## src/rtl/hazard_ctrl.sv

```systemverilog
// hazard_ctrl: load-use/branch/memory-wait hazard resolution, E-stage forwarding selects, perf counters and memory timeout flag
module hazard_ctrl #(
  parameter int CNT_W = 32,
  parameter int MEM_TIMEOUT = 64
) (
  input  logic             clk,
  input  logic             rst,
  input  logic [4:0]       rs1_d,
  input  logic [4:0]       rs2_d,
  input  logic [4:0]       rd_e,
  input  logic [4:0]       rd_m,
  input  logic             reg_write_e,
  input  logic             reg_write_m,
  input  logic             load_e,
  input  logic             pc_src_e,
  input  logic             mem_access_m,
  input  logic             dmem_ready,
  output logic [1:0]       forward_a_e,
  output logic [1:0]       forward_b_e,
  output logic             stall_f,
  output logic             stall_d,
  output logic             stall_e,
  output logic             stall_m,
  output logic             stall_w,
  output logic             flush_d,
  output logic             flush_e,
  output logic [CNT_W-1:0] stall_cnt,
  output logic [CNT_W-1:0] flush_cnt,
  output logic             mem_err
);
  localparam int WW = $clog2(MEM_TIMEOUT + 1);
  typedef enum logic {RUN, MEM_WAIT} state_t;
  state_t state, state_n;
  logic [WW-1:0] wait_cnt, wait_n;
  logic mem_stall, lu_stall, br_flush, err_n;
  logic [1:0] fwd_a_n, fwd_b_n;
  always_comb begin
    mem_stall = mem_access_m & ~dmem_ready;
    lu_stall = ~mem_stall & ~pc_src_e & load_e & (rd_e != 5'd0) & ((rd_e == rs1_d) | (rd_e == rs2_d));
    br_flush = ~mem_stall & pc_src_e;
    stall_f = ~rst & (mem_stall | lu_stall);
    stall_d = stall_f;
    stall_e = ~rst & mem_stall;
    stall_m = stall_e;
    stall_w = stall_e;
    flush_d = rst | br_flush;
    flush_e = rst | br_flush | lu_stall;
    fwd_a_n = (reg_write_e & (rd_e != 5'd0) & (rd_e == rs1_d)) ? 2'b10 :
              (reg_write_m & (rd_m != 5'd0) & (rd_m == rs1_d)) ? 2'b01 : 2'b00;
    fwd_b_n = (reg_write_e & (rd_e != 5'd0) & (rd_e == rs2_d)) ? 2'b10 :
              (reg_write_m & (rd_m != 5'd0) & (rd_m == rs2_d)) ? 2'b01 : 2'b00;
  end
  // wait_cnt counts cycles spent in MEM_WAIT still waiting; entry cycle from RUN is not counted
  always_comb begin
    state_n = (state == RUN) ? (mem_stall ? MEM_WAIT : RUN) : (dmem_ready ? RUN : MEM_WAIT);
    wait_n = (state == RUN) ? '0 :
             (~dmem_ready & (wait_cnt != WW'(MEM_TIMEOUT))) ? wait_cnt + 1'b1 : wait_cnt;
    err_n = mem_err | ((state == MEM_WAIT) & (wait_n == WW'(MEM_TIMEOUT)));
  end
  always_ff @(posedge clk) begin
    if (rst) begin
      state <= RUN;
      wait_cnt <= '0;
      mem_err <= 1'b0;
      stall_cnt <= '0;
      flush_cnt <= '0;
      forward_a_e <= 2'b00;
      forward_b_e <= 2'b00;
    end else begin
      state <= state_n;
      wait_cnt <= wait_n;
      mem_err <= err_n;
      stall_cnt <= stall_cnt + CNT_W'(stall_f & ~&stall_cnt);
      flush_cnt <= flush_cnt + CNT_W'(br_flush & ~&flush_cnt);
      if (!stall_e) begin
        forward_a_e <= flush_e ? 2'b00 : fwd_a_n;
        forward_b_e <= flush_e ? 2'b00 : fwd_b_n;
      end
    end
  end
endmodule

```

## config.mk

```make
export PLATFORM = asap7
export DESIGN_NAME = hazard_ctrl
export DESIGN_NICKNAME = d
export VERILOG_FILES = /design/src/rtl/hazard_ctrl.sv
export SDC_FILE = /design/constraint.sdc
export NUM_CORES = 1
export LEC_CHECK = 0
export BUFFER_PORTS_ARGS = -buffer_cell BUFx2_ASAP7_75t_R
export CELL_PAD_IN_SITES_DETAIL_PLACEMENT = 2
export CELL_PAD_IN_SITES_GLOBAL_PLACEMENT = 2
export CORE_MARGIN = 1
export CORE_UTILIZATION = 38
export CORNER = WC
export CTS_CLUSTER_DIAMETER = 20
export DETAILED_ROUTE_END_ITERATION = 7
export PLACE_DENSITY_LB_ADDON = 0.1
export SLEW_MARGIN = 20
export SYNTH_ARGS = -nofsm -noshare
export SYNTH_HDL_FRONTEND = slang
export SYNTH_SLANG_ARGS = --single-unit
```

## constraint.sdc

```tcl
# times in ps, capacitances in fF
create_clock -name clk -period 1260 [get_ports clk]
set_clock_uncertainty 20 [all_clocks]
set_input_delay 126 -clock clk [delete_from_list [all_inputs] [get_ports clk]]
set_output_delay 126 -clock clk [all_outputs]
set_load 1 [all_outputs]
```

Word level (Yosys, flattened, before mapping)
Index checks and enable logic that the tools add are counted.
{"block": "word_totals", "wordCells": 60, "inputBits": 28, "latchBits": 0, "memories": 0, "ff_bits": 77, "ram_bits": 0, "output_inout_bits": 76, "mem_bits_ro": 0}
{"block": "op_classes", "n_addsub": 3, "bitwise": 27, "n_mux": 11, "eq_ne": 6, "n_lt_le_gt_ge": 0, "multipliers": 0, "div": 0, "n_reduce_logical": 6, "shifts": 0}
{"op": "$add 32x1->32", "n": 2}
{"op": "$reduce_and 32->1", "n": 2}
{"op": "$eq 5x5->1", "n": 4}
{"op": "$and 1x1->1", "n": 18}
{"op": "$mux 7", "n": 2}
{"op": "$reduce_bool 5->1", "n": 2}
{"op": "$mux 2", "n": 4}
{"op": "$add 7x1->7 const B", "n": 1}
{"op": "$eq 7x7->1 const B", "n": 1}
{"op": "$ne 7x7->1 const B", "n": 1}
{"op": "$mux 1", "n": 5}
{"op": "$or 1x1->1", "n": 5}
{"op": "$not 1->1", "n": 4}
{"op": "$logic_not 1->1", "n": 2}

Longest topological paths before layout
Gate-level depths: netlist (run 1).
{"block": "depth", "word_depth": 11, "ltp_mapped": 9, "mapped_depth_nobuf": 6}

Least setup slack after synthesis (run 1)
OpenSTA, ideal clock, no wires.
{"block": "synth_timing", "path_kind": "reg-to-reg", "startpoint": "register stall_cnt[9]", "endpoint": "register stall_cnt[5]", "t_arrival_ps": 504.2, "synth_period_minus_slack_ps": 554.1, "slack_ps": 705.9, "required_time_ps": 1210.1, "path_stages_with_launch": 10, "setup_ps": 29.9, "n_path_buf": 3, "cell_sequence": "DFFHQNx1 OR4x1 BUFx3 NOR2x1 AND4x1 AOI211x1 BUFx2 BUFx3 AO21x1 AOI21x1"}
{"block": "synth_via", "elab_chain_cells": 4}
{"element": "start: declaration", "line": "27", "source": "output logic [CNT_W-1:0] stall_cnt,"}
{"element": "start signal: assignment", "line": "73", "source": "stall_cnt <= stall_cnt + CNT_W'(stall_f & ~&stall_cnt);"}
{"element": "$reduce_and 32->1", "line": "73"}
{"element": "$logic_not 1->1", "line": "73"}
{"element": "$and 1x1->1", "line": "73"}
{"element": "$add 32x1->32", "line": "73"}
No other way between the ends.
A chain may end at the register's enable or synchronous reset.

Final worst setup path (run 1)
{"block": "layout_timing", "startpoint": "register stall_cnt[0]", "endpoint": "register stall_cnt[21]"}
{"block": "layout_via", "elab_chain_cells": 4}
{"element": "$reduce_and 32->1", "line": "73"}
{"element": "$logic_not 1->1", "line": "73"}
{"element": "$and 1x1->1", "line": "73"}
{"element": "$add 32x1->32 (*)", "line": "73"}
Mark *: on every way between the ends. The rest lies on a longest branch, timed or not.

==> results.py, run 1 <==
metrics = {
    "clocking": {
        "clkTransAtPathRegs_ps": 33,
        "ctsHoldBuffers": 0,
        "cts_setup_buffers": 0,
        "ctsResizeCount": 0,
        "cts_tree": "built",
        "clk_latency_ps": 93,
        "root_buffer": "BUFx4",
        "numCtsBuffers": 9,
        "h-tree-depth": 3,
        "cts_sinks": 77,
        "cts_buffer_depth": 2,
    },
    "route": {
        "dr_wl_m3_um": 745,
        "drtAntennaViolNets": 0,
        "via_per_inst": 6.829,
        "routed_wl_mm": 1.506,
        "via_count": 4787,
        "drc_errors": 0,
        "first_pass_iters": 4,
        "drt_iter0_markers": 74,
        "wire_per_inst_um": 2.148,
        "wl_m2_um": 613,
        "m4_length_um": 82,
    },
    "cells_and_area": {
        "layout_common_cells": "BUFx2 (107), INVx1 (81), DFFHQNx1 (77)",
        "drive_gt1_share_pct": 36.20,
        "postLayoutCoreUtil_pct": 44.06,
        "antennaDiodeCount": 0,
        "nets": 631,
        "final_common_cell": "BUFx2",
        "final_cells": 701,
        "synthToLayoutAreaGrowth_pct": 13.95,
    },
    "worst_hold_path": {
        "hold_path.class": "in2reg",
        "worstHoldStart": "rst",
        "hold_depth": 2,
        "hold_end": "mem_err",
    },
    "floorplan": {
        "die_h_um": 15.15,
        "core.rowCount": 48,
        "coreArea_um2": 170.1,
        "die-area_um2": 229.6,
        "initial_core_util_pct": 38.67,
        "die_w_um": 15.15,
        "io_pins": 104,
    },
    "placed_design": {
        "hpwlAfterDp_mm": 1.173,
        "dp.cells": 688,
        "gp_congestion": 0.5602,
        "io_buffer_count": 103,
    },
    "logic_synthesis": {
        "syn-num-nets": 551,
        "synthCells": 523,
        "ys_warn_count": 1,
        "syn_area_per_cell_um2": 0.1257,
        "synth_top_area_share_pct": 34.15,
        "synth_cell_types": 31,
        "yosys.area.top_type": "DFFHQNx1",
        "yosysSeqAreaShare_pct": 34.15,
        "synth_area_leaders": "DFFHQNx1 (34%), INVx1 (5.5%), AO31x2 (5.3%)",
        "syn-cell-area_um2": 65.76,
        "yosys_register_bits": 77,
    },
    "critical_path": {
        "cp_data_required_time_ps": 1311,
        "reg2reg_from": "stall_cnt[0]",
        "cp_max_fo": 21,
        "start_kind": "flip-flop",
        "reg2reg_slack_ps": 556,
        "crit_slowest_cell": "DFFHQNx1",
        "crit_chain": "OR5x1 -> NOR2x1 -> BUFx2 -> AND4x1 -> AOI211x1 -> BUFx3 -> BUFx2 -> NAND2x1 -> AND3x1",
        "reg2reg_depth": 9,
        "cpPeakStageDelay_ps": 107,
        "critPathArrivalTime_ps": 755,
        "cp-startpoint": "stall_cnt[0]",
        "worstReg2RegEnd": "stall_cnt[21]",
        "worst_setup_path_end_kind": "flip-flop",
        "crit_top_cell": "BUFx2",
        "path_class": "reg2reg",
    },
    "grt": {
        "overflow": 0,
        "grt_max_degree": 32,
        "grt.total_usage_pct": 8.065,
        "grt_pass1_vias": 5002,
        "grt_pass1_wl_mm": 2.401,
    },
    "status": {
        "run_status": "finished, final reports clean",
    },
    "power": {
        "powerDensity_nw_per_um2": 1365,
        "cellLeakagePower_nw": 941.5,
        "power.total_mw": 0.1023,
        "ir_drop_mv": 0.3957,
    },
    "sta": {
        "fin_crit_sh_pct": 55.87,
        "max_slew_margin_pct": 32.97,
        "finalHoldViolCount": 0,
        "timing.final.max_slew_violations": 0,
        "tns_ps": 0,
        "hold_slack_ps": 56.97,
        "tightest_slew_ps": 214.5,
        "fin_crit_ps": 704.0,
        "max_freq_mhz": 1420,
        "setup_violations": 0,
        "rsz0062_at_grt": "false",
    },
    "run": {
        "cap_violations": 0,
    },
}
-- synthesized netlist by cell type (all sizes together) --
cell / number
AO31: 15
AOI221: 2
DFFHQN: 77
XOR2: 15
AOI211: 7
NAND2: 21
OA211: 15
OA21: 7
XNOR2: 12
AO211: 3
OAI21: 7
AND5: 5
AO32: 3
OR5: 12
AOI21: 13
NOR2: 32
INV: 82
NOR3: 7
AO21: 27
OR4: 18
OR2: 12
OAI22: 1
OR3: 31
BUF: 40
NAND3: 3
AND2: 16
AND4: 8
AND3: 32
-- registers in the layout, indices dropped and copies added, names as in the netlist --
name         cells
flush_cnt       32
stall_cnt       32
wait_cnt         7
forward_a_e      2
forward_b_e      2
mem_err          1
state            1
-- stage by stage --
stage	area [µm²]	worst slack [ps]
after global placement	73.32	516.2
after global routing	74.93	526.9
final	74.93	556.0
after detailed placement	73.50	550.7
after floorplan	65.76	705.9
after CTS	74.93	547.6
-- area by class of cell --
| type | count | area, µm² |
|---|---|---|
| clock buffer | 12 | 1.356 |
| clock inverter | 1 | 0.07290 |
| fill | 1113 | 95.13 |
| inverter | 82 | 3.601 |
| multi-input combinational | 324 | 36.67 |
| sequential | 77 | 22.45 |
| tap | 96 | 2.799 |
| timing repair buffer | 109 | 7.975 |
-- metal layers --
metal  up-vias  share of wire (%)  GRT usage, %
M4          70                5.4         2.329
M7           -                  0             0
M1        1934                  -             -
M3         182                 49         16.86
M5           0                4.3         2.962
M6           0                  0             0
M2        2601                 41         16.96
-- where the power goes --
part           internal [mW]  switching [mW]  total, mW
clock                 0.0152          0.0189     0.0341
combinational        0.00490         0.00515     0.0108
sequential            0.0570        0.000257     0.0575
-- worst max path at each step --
stage	end	slack, ps	depth (start not counted)
6_report	stall_cnt[21]	556	9
5_1_grt	stall_cnt[21]	527	9
4_1_cts	stall_cnt[21]	548	9
3_5_place_dp	stall_cnt[21]	551	9
3_3_place_gp	stall_cnt[26]	516	6
2_1_floorplan	stall_cnt[5]	706	9
-- worst max-delay path: cells and delay by family (launching register included) --
kind                   cells  cell delay, ps
DFF                        1             107
and+or+nand+nor            5             295
buffers and inverters      3             220
AOI/OAI and AO/OA          1              37
-- kinds of logic after synthesis --
kind of cell	Yosys count	share of synthesized area, %
AND/OR/NAND/NOR	197	28.67
buffers and inverters	122	10.09
AO/OA/AOI/OAI	100	20.51
flip-flops	77	34.15
XOR/XNOR	27	6.585
Note: power is estimated with default switching activity, not from simulation.
==> run 2, diff against run 1 <==
--- a/config.mk
+++ b/config.mk
@@ -9,7 +9,7 @@
 export CELL_PAD_IN_SITES_DETAIL_PLACEMENT = 2
 export CELL_PAD_IN_SITES_GLOBAL_PLACEMENT = 2
 export CORE_MARGIN = 1
-export CORE_UTILIZATION = 38
+export CORE_UTILIZATION = 32
 export CORNER = WC
 export CTS_CLUSTER_DIAMETER = 20
 export DETAILED_ROUTE_END_ITERATION = 7
==> constraint.sdc (replaced) <==
# times in ps, capacitances in fF
create_clock -name clk -period 590 [get_ports clk]
set_clock_uncertainty 20 [all_clocks]
set_input_delay 59 -clock clk [delete_from_list [all_inputs] [get_ports clk]]
set_output_delay 59 -clock clk [all_outputs]
set_load 1 [all_outputs]
==> run 2 against run 1 <==
Against the previous run: first-iteration DRC count up 9.5%; critical path depth down 2; worst setup slack worse by 510 ps.
==> results.py, run 2 (synthesis gave the netlist of run 1 again) <==
metrics = {
    "status": {
        "run_status": "finished, final reports clean",
    },
    "critical_path": {
        "start_kind": "flip-flop",
        "critPathArrivalTime_ps": 606,
        "worst_setup_path_end_kind": "flip-flop",
        "cp_data_required_time_ps": 648,
        "path_class": "reg2reg",
        "cp_max_fo": 8,
        "reg2reg_slack_ps": 42,
    },
    "placed_design": {
        "io_buffer_count": 103,
        "hpwlAfterDp_mm": 1.226,
        "placed_cell_area_um2": 74.56,
        "gp_congestion": 0.5401,
    },
    "clocking": {
        "ctsResizeCount": 0,
        "cts_tree": "built",
        "numCtsBuffers": 9,
        "cts_buffer_depth": 2,
        "cts_sinks": 77,
        "clkTransAtPathRegs_ps": 35,
        "h-tree-depth": 3,
        "clk_latency_ps": 93,
        "root_buffer": "BUFx4",
        "ctsHoldBuffers": 1,
        "cts_setup_buffers": 0,
    },
    "power": {
        "ir_drop_mv": 0.7842,
        "cellLeakagePower_nw": 974.7,
        "seqPwrFrac_pct": 51.2,
        "power.total_mw": 0.2389,
        "p_int_mw": 0.1835,
        "combPwrFrac_pct": 9.4,
        "p_clk_share_pct": 39.4,
        "power.switching_mw": 0.05443,
        "powerDensity_nw_per_um2": 3113,
        "p_sw_share_pct": 22.79,
    },
    "route": {
        "drt_iter0_markers": 81,
        "drtAntennaViolNets": 0,
        "wire_per_inst_um": 2.178,
        "via_per_inst": 6.620,
        "first_pass_iters": 3,
        "drc_errors": 0,
        "routed_wl_mm": 1.577,
        "via_count": 4793,
    },
    "floorplan": {
        "initial_core_util_pct": 32.85,
        "io_pins": 104,
        "die_h_um": 16.33,
        "core.rowCount": 52,
        "coreArea_um2": 200.2,
        "die_w_um": 16.33,
        "die-area_um2": 266.8,
    },
    "cells_and_area": {
        "postLayoutCoreUtil_pct": 38.34,
        "antennaDiodeCount": 0,
        "layout_common_cells": "BUFx2 (121), INVx1 (81), DFFHQNx1 (77)",
        "synthToLayoutAreaGrowth_pct": 16.70,
        "top_regs": "flush_cnt: 32 flops, stall_cnt: 32 flops, wait_cnt: 7 flops",
        "nets": 643,
        "final_common_cell": "BUFx2",
        "drive_gt1_share_pct": 37.74,
        "fillCellCount": 1254,
        "finalInstanceArea_um2": 76.73,
    },
    "sta": {
        "fin_crit_sh_pct": 92.96,
        "fin_crit_ps": 548.5,
        "timing.final.max_slew_violations": 0,
        "rsz0062_at_grt": "false",
        "tns_ps": 0,
        "setup_violations": 0,
        "tightest_slew_ps": 220.3,
        "max_freq_mhz": 1823,
        "max_slew_margin_pct": 31.16,
        "finalHoldViolCount": 0,
    },
    "grt": {
        "grt_max_degree": 33,
        "grt.total_usage_pct": 7.360,
        "grt_pass1_vias": 5067,
        "grt_pass1_wl_mm": 2.498,
        "overflow": 0,
    },
    "worst_hold_path": {
        "hold_path.class": "in2reg",
    },
    "run": {
        "cap_violations": 0,
    },
}
run 2: cell count changes in the layout (fill, tap and decap cells not counted):
cell    delta
BUFx3      -1
BUFx5      +1
BUFx4f     -1
BUFx24     +1
BUFx2     +14
BUFx10     +1
run 2: routing by layer:
layer | vias to the layer above | part of all wire [%] | routed length [µm] | track usage, %
M1 | 1961 | - | - | -
M2 | 2601 | 44 | 686 | 16.37
M3 | 167 | 47 | 747 | 14.83
M4 | 64 | 5.5 | 86 | 2.223
M5 | 0 | 3.6 | 56 | 2.338
M6 | 0 | 0 | 0 | 0
M7 | - | 0 | 0 | 0
run 2: power groups by stage:
stage	Clock (mW)	Sequential (mW)	Combinational, mW
after floorplan	0	0.127	0.0163
after global placement	0	0.127	0.0224
after detailed placement	0	0.127	0.0226
after CTS	0.0966	0.122	0.0227
after global routing	0.101	0.122	0.0236
final	0.0941	0.122	0.0224
run 2: critical path, cell delays in order, from the launching register on:
cell and delay [ps]:
DFFHQNx1 92, OR5x1 83, OR4x1 64, OR4x1 80, BUFx3 51, AND3x1 58
XNOR2x2 55, AND2x2 28
run 2: final timing paths:
check | depth (start not counted) | endpoint | startpoint
worst max register to register | 7 | flush_cnt[25] | flush_cnt[27]
worst max-delay path | 7 | flush_cnt[25] | flush_cnt[27]
worst min-delay path | 2 | state | mem_access_m
worst min register to register | 1 | mem_err | mem_err
run 2: cell type report:
cell class / instances / area (µm²) / area share, %
timing repair buffer: 121 / 8.879 / 11.57
clock buffer: 15 / 2.027 / 2.641
multi-input combinational: 324 / 36.67 / 47.79
clock inverter: 1 / 0.07290 / 0.09500
tap: 104 / 3.033 / 3.952
inverter: 82 / 3.601 / 4.693
sequential: 77 / 22.45 / 29.26
run 2: through the flow:
step	setup slack, ps	hold slack (ps)	std cells
2_1_floorplan	35.90	56.28	523
3_3_place_gp	47.10	59.07	707
3_5_place_dp	38.18	60.78	707
4_1_cts	39.05	3.309	724
5_1_grt	24.53	1.753	724
6_report	41.52	8.335	724
==> run 3, diff against run 2 <==
--- a/config.mk
+++ b/config.mk
@@ -13,7 +13,7 @@
 export CORNER = WC
 export CTS_CLUSTER_DIAMETER = 20
 export DETAILED_ROUTE_END_ITERATION = 7
-export PLACE_DENSITY_LB_ADDON = 0.1
+export PLACE_DENSITY = 0.85
 export SLEW_MARGIN = 20
 export SYNTH_ARGS = -nofsm -noshare
 export SYNTH_HDL_FRONTEND = slang
==> run 3 against run 2 <==
Against the previous run: count of clock-buffer cells in the layout is 2 lower; sequential power hardly changed; critical path depth is 1 lower; worst setup slack worse by 14 ps; power is 13% higher; global-route usage is 0.15 points higher; maximum frequency is 2.4% lower; largest cell class unchanged; largest power group is now clock.
==> results.py, run 3 (synthesis gave the netlist of run 1 again) <==
metrics = {
    "placed_design": {
        "io_buffer_count": 103,
        "hpwlAfterDp_mm": 1.264,
        "place_ws_ps": 16.91,
        "gp_congestion": 0.5480,
        "placed_cell_area_um2": 74.34,
        "dp.cells": 703,
    },
    "sta": {
        "fin_crit_sh_pct": 95.25,
        "tns_ps": 0,
        "timing.final.max_slew_violations": 0,
        "fin_crit_ps": 562.0,
        "finalHoldViolCount": 0,
        "tightest_slew_ps": 191.1,
        "rsz0062_at_grt": "false",
        "setup_violations": 0,
        "fin_ws_ps": 28.02,
        "hold_slack_ps": 15.88,
        "max_slew_margin_pct": 40.28,
        "max_freq_mhz": 1779,
    },
    "power": {
        "power.total_mw": 0.2694,
        "p_clk_share_pct": 46.3,
        "combPwrFrac_pct": 8.4,
        "ir_drop_mv": 1.337,
        "p_int_mw": 0.2088,
        "cellLeakagePower_nw": 991.1,
        "power.switching_mw": 0.05960,
        "powerDensity_nw_per_um2": 3482,
        "p_sw_share_pct": 22.13,
        "seqPwrFrac_pct": 45.4,
    },
    "floorplan": {
        "die_h_um": 16.33,
        "io_pins": 104,
        "coreArea_um2": 200.2,
        "core.rowCount": 52,
        "die_w_um": 16.33,
        "initial_core_util_pct": 32.85,
        "die-area_um2": 266.8,
    },
    "cells_and_area": {
        "final_common_cell": "BUFx2",
        "layout_common_cells": "BUFx2 (114), INVx1 (81), DFFHQNx1 (77)",
        "top_regs": "flush_cnt: 32 flops, stall_cnt: 32 flops, wait_cnt: 7 flops",
        "fillCellCount": 1222,
        "synthToLayoutAreaGrowth_pct": 17.65,
        "postLayoutCoreUtil_pct": 38.65,
        "antennaDiodeCount": 0,
        "nets": 639,
        "final_cells": 720,
        "drive_gt1_share_pct": 37.50,
        "finalInstanceArea_um2": 77.36,
    },
    "route": {
        "via_count": 4919,
        "first_pass_iters": 2,
        "routed_wl_mm": 1.620,
        "via_per_inst": 6.832,
        "drc_errors": 0,
        "wire_per_inst_um": 2.250,
        "drtAntennaViolNets": 0,
        "drt_iter0_markers": 99,
    },
    "grt": {
        "grt_max_degree": 33,
        "overflow": 0,
        "grt_pass1_wl_mm": 2.584,
        "grt.total_usage_pct": 7.509,
        "grt_pass1_vias": 5198,
    },
    "clocking": {
        "h-tree-depth": 3,
        "clkTransAtPathRegs_ps": 44,
        "cts_buffer_depth": 2,
        "cts_tree": "built",
        "cts_sinks": 77,
        "root_buffer": "BUFx4",
        "clk_latency_ps": 97,
        "numCtsBuffers": 9,
    },
    "critical_path": {
        "cp_max_fo": 14,
        "critPathArrivalTime_ps": 617,
        "cp-startpoint": "flush_cnt[26]",
        "worst_setup_path_end_kind": "flip-flop",
        "start_kind": "flip-flop",
        "reg2reg_slack_ps": 28,
        "path_class": "reg2reg",
        "reg2reg_depth": 6,
        "crit_end": "flush_cnt[22]",
        "cp_data_required_time_ps": 645,
        "worstReg2RegEnd": "flush_cnt[22]",
        "reg2reg_from": "flush_cnt[26]",
    },
    "worst_hold_path": {
        "hold_path.class": "in2reg",
    },
    "run": {
        "cap_violations": 0,
    },
    "status": {
        "run_status": "finished, final reports clean",
    },
}
==> run 3: changes by cell type in the layout (fill, tap and decap cells not counted), sizes merged <==
cell,delta
INV,+2
BUF,-6
==> run 3: power groups by stage <==
stage               Sequential (mW)  Clock, mW  Combinational, mW
CTS                           0.122      0.126             0.0228
finish                        0.122      0.125             0.0225
global placement              0.127          0             0.0222
floorplan                     0.127          0             0.0163
global route                  0.122      0.130             0.0237
detailed placement            0.127          0             0.0227
==> run 3: worst min-delay path by stage <==
stage	slack, ps	to	from	cells after the start
2_1_floorplan	56	mem_err	mem_err	1
3_3_place_gp	61	mem_err	mem_err	1
3_5_place_dp	61	mem_err	mem_err	1
4_1_cts	2	state	mem_access_m	2
5_1_grt	11	wait_cnt[1]	dmem_ready	4
6_report	16	wait_cnt[1]	dmem_ready	4
==> run 3: layout make-up <==
type / count / area (µm²) / area share (%)
multi-input combinational: 324 / 36.68 / 47.42
sequential: 77 / 22.45 / 29.02
timing repair buffer: 117 / 8.661 / 11.19
inverter: 82 / 3.601 / 4.655
tap: 104 / 3.033 / 3.920
clock buffer: 13 / 2.668 / 3.449
clock inverter: 3 / 0.2624 / 0.3392
==> run 3: layer usage <==
metal,GRT usage (%),wire length (µm)
M6,0,0
M3,16.14,832
M7,0,0
M4,2.238,91
M2,15.46,631
M5,2.462,65
==> run 3: critical path: stages, from the launching register on <==
cell and delay, ps:
DFFHQNx1 105, OR5x1 81, OR4x1 61, OR4x2 106, AND3x2 74, NAND3x1 47, AND3x1 44
==> run 3: what timing repair did <==
action / 4_1_cts / 5_1_grt
hold endpoints to repair: 0 / 1
endpoints found under the setup margin: 0 / 1
setup buffers: 0 / 0
resized for setup: 0 / 1
hold buffers: 0 / 1
